[src/rtl/mix_sequencer_pkg.sv]
// Shared constants and FSM encoding for the time-multiplexed voice mixer.
package mix_sequencer_pkg;

  localparam int NUM_VOICES = 13;
  localparam int WAVE_W     = 10;
  localparam int SUM_W      = 14;
  localparam int SEL_W      = 4;

  // Index of the final voice in a frame; reaching it closes the frame.
  localparam logic [SEL_W-1:0] LAST_IDX = SEL_W'(NUM_VOICES - 1);
  localparam logic [SEL_W-1:0] SEL_ONE  = SEL_W'(1);
  localparam logic [SEL_W-1:0] SEL_ZERO = SEL_W'(0);
  localparam logic [SUM_W-1:0] SUM_ZERO = SUM_W'(0);

  typedef enum logic {
    ST_IDLE  = 1'b0,
    ST_ACCUM = 1'b1
  } state_t;

  // Zero-extend a voice sample to accumulator width.
  function automatic logic [SUM_W-1:0] widen_wave(input logic [WAVE_W-1:0] w);
    return {{(SUM_W - WAVE_W){1'b0}}, w};
  endfunction

endpackage

[src/rtl/mix_sequencer.sv]
// Walks all voices once per sample tick, summing enabled voices into one
// mixed sample reported with a single-cycle valid pulse.
module mix_sequencer
  import mix_sequencer_pkg::*;
(
  input  logic                  clk,
  input  logic                  rst_n,
  input  logic                  sample_tick_i,
  input  logic [NUM_VOICES-1:0] voice_en_i,
  output logic [SEL_W-1:0]      voice_sel_o,
  input  logic [WAVE_W-1:0]     wave_in_i,
  output logic [SUM_W-1:0]      mix_out_o,
  output logic                  mix_valid_o,
  output logic [SEL_W-1:0]      active_count_o,
  output logic                  busy_o,
  output logic                  overrun_o
);

  state_t                  state_q, state_d;
  logic [SEL_W-1:0]        idx_q, idx_d;
  logic [SUM_W-1:0]        acc_q, acc_d;
  logic [SEL_W-1:0]        cnt_q, cnt_d;
  logic [NUM_VOICES-1:0]   mask_q, mask_d;
  logic [SUM_W-1:0]        mix_out_q, mix_out_d;
  logic [SEL_W-1:0]        active_count_q, active_count_d;
  logic                    mix_valid_q, mix_valid_d;
  logic                    overrun_q, overrun_d;

  logic                    voice_on_s;
  logic                    last_s;
  logic [SUM_W-1:0]        acc_add_s;
  logic [SEL_W-1:0]        cnt_add_s;

  // Per-cycle contribution of the voice currently on the mux.
  always_comb begin
    voice_on_s = mask_q[idx_q];
    last_s     = (idx_q == LAST_IDX);
    if (voice_on_s) begin
      acc_add_s = acc_q + widen_wave(wave_in_i);
      cnt_add_s = cnt_q + SEL_ONE;
    end else begin
      acc_add_s = acc_q;
      cnt_add_s = cnt_q;
    end
  end

  // State register: async clear, otherwise follows next-state logic.
  always_ff @(posedge clk or negedge rst_n) begin
    if (!rst_n) begin
      state_q <= ST_IDLE;
    end else begin
      state_q <= state_d;
    end
  end

  // Next-state: a tick starts a frame, the last voice ends it.
  always_comb begin
    state_d = state_q;
    case (state_q)
      ST_IDLE: begin
        if (sample_tick_i) begin
          state_d = ST_ACCUM;
        end else begin
          state_d = ST_IDLE;
        end
      end
      ST_ACCUM: begin
        if (last_s) begin
          state_d = ST_IDLE;
        end else begin
          state_d = ST_ACCUM;
        end
      end
      default: state_d = ST_IDLE;
    endcase
  end

  // Datapath/output next values: index walk, accumulation, frame result.
  always_comb begin
    idx_d          = idx_q;
    acc_d          = acc_q;
    cnt_d          = cnt_q;
    mask_d         = mask_q;
    mix_out_d      = mix_out_q;
    active_count_d = active_count_q;
    mix_valid_d    = 1'b0;
    overrun_d      = 1'b0;
    case (state_q)
      ST_IDLE: begin
        if (sample_tick_i) begin
          // Mask is captured once so mid-frame enable changes are ignored.
          mask_d = voice_en_i;
          acc_d  = SUM_ZERO;
          cnt_d  = SEL_ZERO;
          idx_d  = SEL_ZERO;
        end else begin
          idx_d  = SEL_ZERO;
        end
      end
      ST_ACCUM: begin
        // A tick during a frame is dropped and flagged one cycle later.
        overrun_d = sample_tick_i;
        if (last_s) begin
          mix_out_d      = acc_add_s;
          active_count_d = cnt_add_s;
          mix_valid_d    = 1'b1;
          acc_d          = acc_add_s;
          cnt_d          = cnt_add_s;
          idx_d          = SEL_ZERO;
        end else begin
          acc_d = acc_add_s;
          cnt_d = cnt_add_s;
          idx_d = idx_q + SEL_ONE;
        end
      end
      default: begin
        idx_d = SEL_ZERO;
      end
    endcase
  end

  // Datapath and output registers; reset discards any partial frame.
  always_ff @(posedge clk or negedge rst_n) begin
    if (!rst_n) begin
      idx_q          <= SEL_ZERO;
      acc_q          <= SUM_ZERO;
      cnt_q          <= SEL_ZERO;
      mask_q         <= {NUM_VOICES{1'b0}};
      mix_out_q      <= SUM_ZERO;
      active_count_q <= SEL_ZERO;
      mix_valid_q    <= 1'b0;
      overrun_q      <= 1'b0;
    end else begin
      idx_q          <= idx_d;
      acc_q          <= acc_d;
      cnt_q          <= cnt_d;
      mask_q         <= mask_d;
      mix_out_q      <= mix_out_d;
      active_count_q <= active_count_d;
      mix_valid_q    <= mix_valid_d;
      overrun_q      <= overrun_d;
    end
  end

  // idx_q is held at zero outside a frame, so it drives the mux directly.
  assign voice_sel_o    = idx_q;
  assign busy_o         = (state_q == ST_ACCUM);
  assign mix_out_o      = mix_out_q;
  assign active_count_o = active_count_q;
  assign mix_valid_o    = mix_valid_q;
  assign overrun_o      = overrun_q;

endmodule

[config.mk]
export PLATFORM = ihp-sg13g2
export DESIGN_NAME = mix_sequencer
export DESIGN_NICKNAME = d
export VERILOG_FILES = /design/src/rtl/mix_sequencer_pkg.sv /design/src/rtl/mix_sequencer.sv
export SDC_FILE = /design/constraint.sdc
export NUM_CORES = 1
export LEC_CHECK = 0
export BUFFER_PORTS_ARGS = -buffer_cell sg13g2_buf_2
export CORE_MARGIN = 20
export CORE_UTILIZATION = 57
export CTS_CLUSTER_SIZE = 6
export DETAILED_ROUTE_END_ITERATION = 6
export MAX_ROUTING_LAYER = Metal4
export PLACE_DENSITY_LB_ADDON = 0.2
export SYNTH_ARGS = -nofsm -noshare
export SYNTH_HDL_FRONTEND = slang
export SYNTH_SLANG_ARGS = --single-unit
export TNS_END_PERCENT = 5
[constraint.sdc]
create_clock -name clk -period 2.4 [get_ports clk]
set_clock_uncertainty 0.15 [all_clocks]
set_input_delay 0.36 -clock clk [delete_from_list [all_inputs] [get_ports clk]]
set_output_delay 0.36 -clock clk [all_outputs]
set_load 0.01 [all_outputs]
* Word-level counts from Yosys, hierarchy flattened
Cells that the tools add are included.
** Storage, ports and cells
- Register bits after elaboration :: 56
- Input bits :: 26
- Output and inout port bits :: 25
** Operators by class
- Add/subtract/negate cells :: 3
- Order comparisons :: 1
- Eq/ne operators :: 2
- Multiplexer cells :: 16
- Bitwise gates (word level) :: 1
- Reduce and logical (&&, ||, !) cells :: 2
** Operator list (number)
- $mux 14 :: 2
- $pmux 14 s2 :: 1
- $pmux 4 s2 :: 2
- $add 14x10->14 :: 1
- $mux 4 :: 3
- $add 4x1->4 const B :: 2
- $mux 1 :: 6
- $lt 4x5->1 const B :: 1
- $bmux 1 s4 :: 1
- $eq 4x4->1 const B :: 1
- $reduce_and 2->1 :: 2
- $ne 2x2->1 const B :: 1
- $pmux 1 s2 :: 1
- $not 1->1 :: 1

* Logic depth before layout (Yosys ltp)
- Word-level depth :: 4
- Mapped depth :: 10
- Mapped depth without buffers :: 8

* Worst setup path before layout
OpenSTA, ideal clock, no wires.
- Kind :: input to register
- Start :: in wave_in_i[7]
- End :: reg acc_q[12]
- Setup time :: 119 ps
- Arrival :: 1513 ps
- Data required time :: 2131 ps
- Slack :: 618 ps
- Stages on the path :: 8
- Path buffers :: 1
- Path through :: buf_2 nor2_1 nor4_2 nand4_1 nand4_1 nand4_1 xnor2_1 a21o_1
** On the way
- Longest elaborated chain between the ends :: 3
** Ends and longest elaborated chain
- start: declaration :: RTL line mix_sequencer.sv:11 : input logic [WAVE_W-1:0] wave_in_i,
- $add 14x10->14 :: RTL line mix_sequencer.sv:39 : acc_add_s = acc_q + widen_wave(wave_in_i);
- $mux 14 :: RTL line mix_sequencer.sv:38 : if (voice_on_s) begin
- $pmux 14 s2 :: RTL line mix_sequencer.sv:88 : case (state_q)
- end signal: assignment :: RTL line mix_sequencer.sv:126 : acc_q <= SUM_ZERO;
- end signal: assignment :: RTL line mix_sequencer.sv:135 : acc_q <= acc_d;
- end: declaration :: RTL line mix_sequencer.sv:21 : logic [SUM_W-1:0] acc_q, acc_d;
No other way between the ends.
A chain may end at the register's enable or synchronous reset.

* Final worst setup path
- Start :: reg idx_q[0] (netlist: voice_sel_o[0])
- End :: reg mix_out_q[12] (netlist: mix_out_o[12])
** On the way
- Longest elaborated chain between the ends :: 3
- Elaborated cells on any way between the ends :: 5
- Classes of those cells :: 1 x eq/ne; 3 x mux; 1 x reduce/logical
** Ends and longest elaborated chain
- start: declaration :: RTL line mix_sequencer.sv:20 : logic [SEL_W-1:0] idx_q, idx_d;
- start signal: assignment :: RTL line mix_sequencer.sv:134 : idx_q <= idx_d;
- $bmux 1 s4 :: RTL line mix_sequencer.sv:36 : voice_on_s = mask_q[idx_q];
- $mux 1 (not written as such) :: RTL line mix_sequencer.sv:36
- $mux 14 :: RTL line mix_sequencer.sv:38
- end signal: assignment :: RTL line mix_sequencer.sv:138 : mix_out_q <= mix_out_d;
- end: declaration :: RTL line mix_sequencer.sv:24 : logic [SUM_W-1:0] mix_out_q, mix_out_d;
Parallel ways exist; a longest one is shown, timed or not. The select of a mux whose other input is x is not followed.

==> reports/metrics.yaml <==
fill_cells: 452
ant_nets: 0
dieWidth_um: 139.5
final_util_pct: 67.59
period_minus_slack_ns: 1.957
antenna_cells: 0
holdPathEnd: "active_count_o[2]"
max_freq_mhz: 511.0
ff_latch_area_um2: 2743
reg2reg_depth: 7
grt_use_total_pct: 9.811
root_buffer: "buf_4"
ys.flop_type: "dfrbpq_1"
htreeDepth: 3
antenna_found_initial: 0
io_pins: 51
drv_fanout: 0
fin_nets: 439
hold_viol: 0
floorplan.initialDensity_pct: 60.41
postRouteWirelength_mm: 9.838
p_per_area_nw_per_um2: 628.1
synth_seq_area_share_pct: 48.60
grt_pass1_vias: 2625
drive_gt1_share_pct: 14.84
critPathArrivalTime_ns: 1.92
drc: 0
io_buffers: 50
hold_slack_ns: 0.1340
ctsHoldBuffers: 0
hp-class: "reg2reg"
dp_slack_ns: 0.3587
critPathKind: "reg2reg"
finalSetupTns_ns: 0
status: "completed"
syn_nets: 362
finalSetupViolations: 0
p_total_mw: 3.967
cts_tree: "built"
yosysWarnings: 1
hpwlAfterDp_mm: 7.771
path_clk_slew_ns: 0.05
leakage_nw: 224.6
synth_area_um2: 5645
drv_cap: 0
multi_input_area_um2: 2649
synth_cell_types: 31
routabilityCongestion: 0.6234
whs_path_depth: 2
drt_iter0_drc: 162
worstHoldStart: "active_count_o[2]"
synth-seq-cells: 56
r2r_end: "mix_out_o[12]"
yosysTopAreaCellShare_pct: 48.60
required_ns: 2.37
dr.pass1.iters: 4
max-slew-margin-rel_pct: 86.75
worstSetupStartpointType: "flop"
via_count: 2589
nWellTaps: 0
cts_buffers: 9
overflow: 0
tightest_slew_ns: 0.3322
syn_inst: 336
ir_worst_vdd_mv: 5.913
grt_max_degree: 9
reg2reg_slack_ns: 0.44
die_h_um: 139.5
period_share_pct: 81.54
vias_per_cell: 6.299
critPathCaptureType: "flop"
avgSynthCellArea_um2: 16.80
clock_path_buffers: 2
ys_top_cells_by_area: "dfrbpq_1 (49%), mux2_1 (6.4%), o21ai_1 (5.3%), nand2_1 (4.2%), nand3_1 (4.2%)"
path_max_fanout: 8
grt_pass1_wl_mm: 15.88
wl_per_cell_um: 23.94
yosysTopAreaCell: "dfrbpq_1"
slew_violations: 0
post-cts-setup-buffers: 0
area_growth_pct: 11.89
dieArea_um2: 19460
fin_ws_ns: 0.4429
timing.rr.start: "voice_sel_o[0]"
rows: 25
cts_resized: 0
clock_sinks: 56
rsz0062_at_grt: "no"
clk_latency_ns: 0.24
core_um2: 9344
cells in the final DEF (no fill, tap or decap), drive strengths merged, types with 11 or more instances in the layout:
cell,Yosys,final
buf,20,95
dfrbpq,56,56
nand2,33,33
o21ai,33,33
nor2,28,28
nand3,26,26
mux2,20,20
nand4,16,16
inv,14,14
a21oi,12,12
and2,11,11
kinds of logic after synthesis:
group           share of synthesized area, %
simple gates                           22.60
xor+xnor                               5.143
buf+inv                                4.468
compound gates                         10.73
mux                                    8.454
flops                                  48.60
registers in the layout, summed over array words and instances (netlist names):
signal,flops
active_count_o,4
acc_q,14
voice_sel_o,4
cnt_q,4
overrun_o,1
mix_valid_o,1
mask_q,13
mix_out_o,14
busy_o,1
worst max-delay path, stage by stage (launching register included):
cell      delay [ns]
dfrbpq_1        0.30
mux4_1          0.21
a22oi_1         0.07
a221oi_1        0.32
and3_1          0.20
nand4_1         0.28
xnor2_1         0.18
mux2_1          0.13
cells in the mapped netlist, types with 2 or more instances:
cell,count
nand4_1,16
a22oi_1,5
mux2_1,20
o21ai_1,33
xor2_1,10
nor2b_1,4
and3_1,3
nor4_1,2
a21o_1,9
a221oi_1,2
inv_1,14
nand3b_1,3
or4_1,2
mux4_1,3
dfrbpq_1,56
or2_1,3
nor2_1,28
nand3_1,26
buf_1,14
a21oi_1,12
nor3_1,4
and2_1,11
nand2b_1,2
and4_1,3
buf_2,4
xnor2_1,10
nand2_1,33
cell type report:
| type | instances | share of cell area [%] |
|---|---|---|
| inverters | 14 | 1.207 |
| clock buffers | 9 | 2.068 |
| multi-input cells | 246 | 41.94 |
| repair buffers | 86 | 11.35 |
| flip-flops and latches | 56 | 43.44 |
metrics by stage:
stage / instances / instance area (um2)
finish: 411 / 6316
global route: 411 / 6316
CTS: 411 / 6316
detailed placement: 402 / 6185
global placement: 402 / 6185
floorplan: 336 / 5645
routing by layer:
metal / up-vias / global-route usage, % / routed length (um)
Metal5: - / - / 0
Metal4: 0 / 0 / 174
Metal2: 1177 / 17.93 / 5192
Metal1: 1380 / - / -
Metal3: 32 / 11.09 / 4470
worst max-delay path by stage:
stage / startpoint / to / slack, ns
floorplan: wave_in_i[7] / acc_q[12] / 0.62
global placement: wave_in_i[1] / mix_out_o[12] / 0.38
detailed placement: wave_in_i[1] / acc_q[12] / 0.36
CTS: voice_sel_o[0] / mix_out_o[12] / 0.46
global route: voice_sel_o[0] / acc_q[9] / 0.29
finish: voice_sel_o[0] / mix_out_o[12] / 0.44
power by group:
group,internal (mW),switching (mW)
logic,0.721,0.797
registers,1.89,0.228
clock network,0.139,0.193
total,2.75,1.22
(Power assumes the default switching activity.)
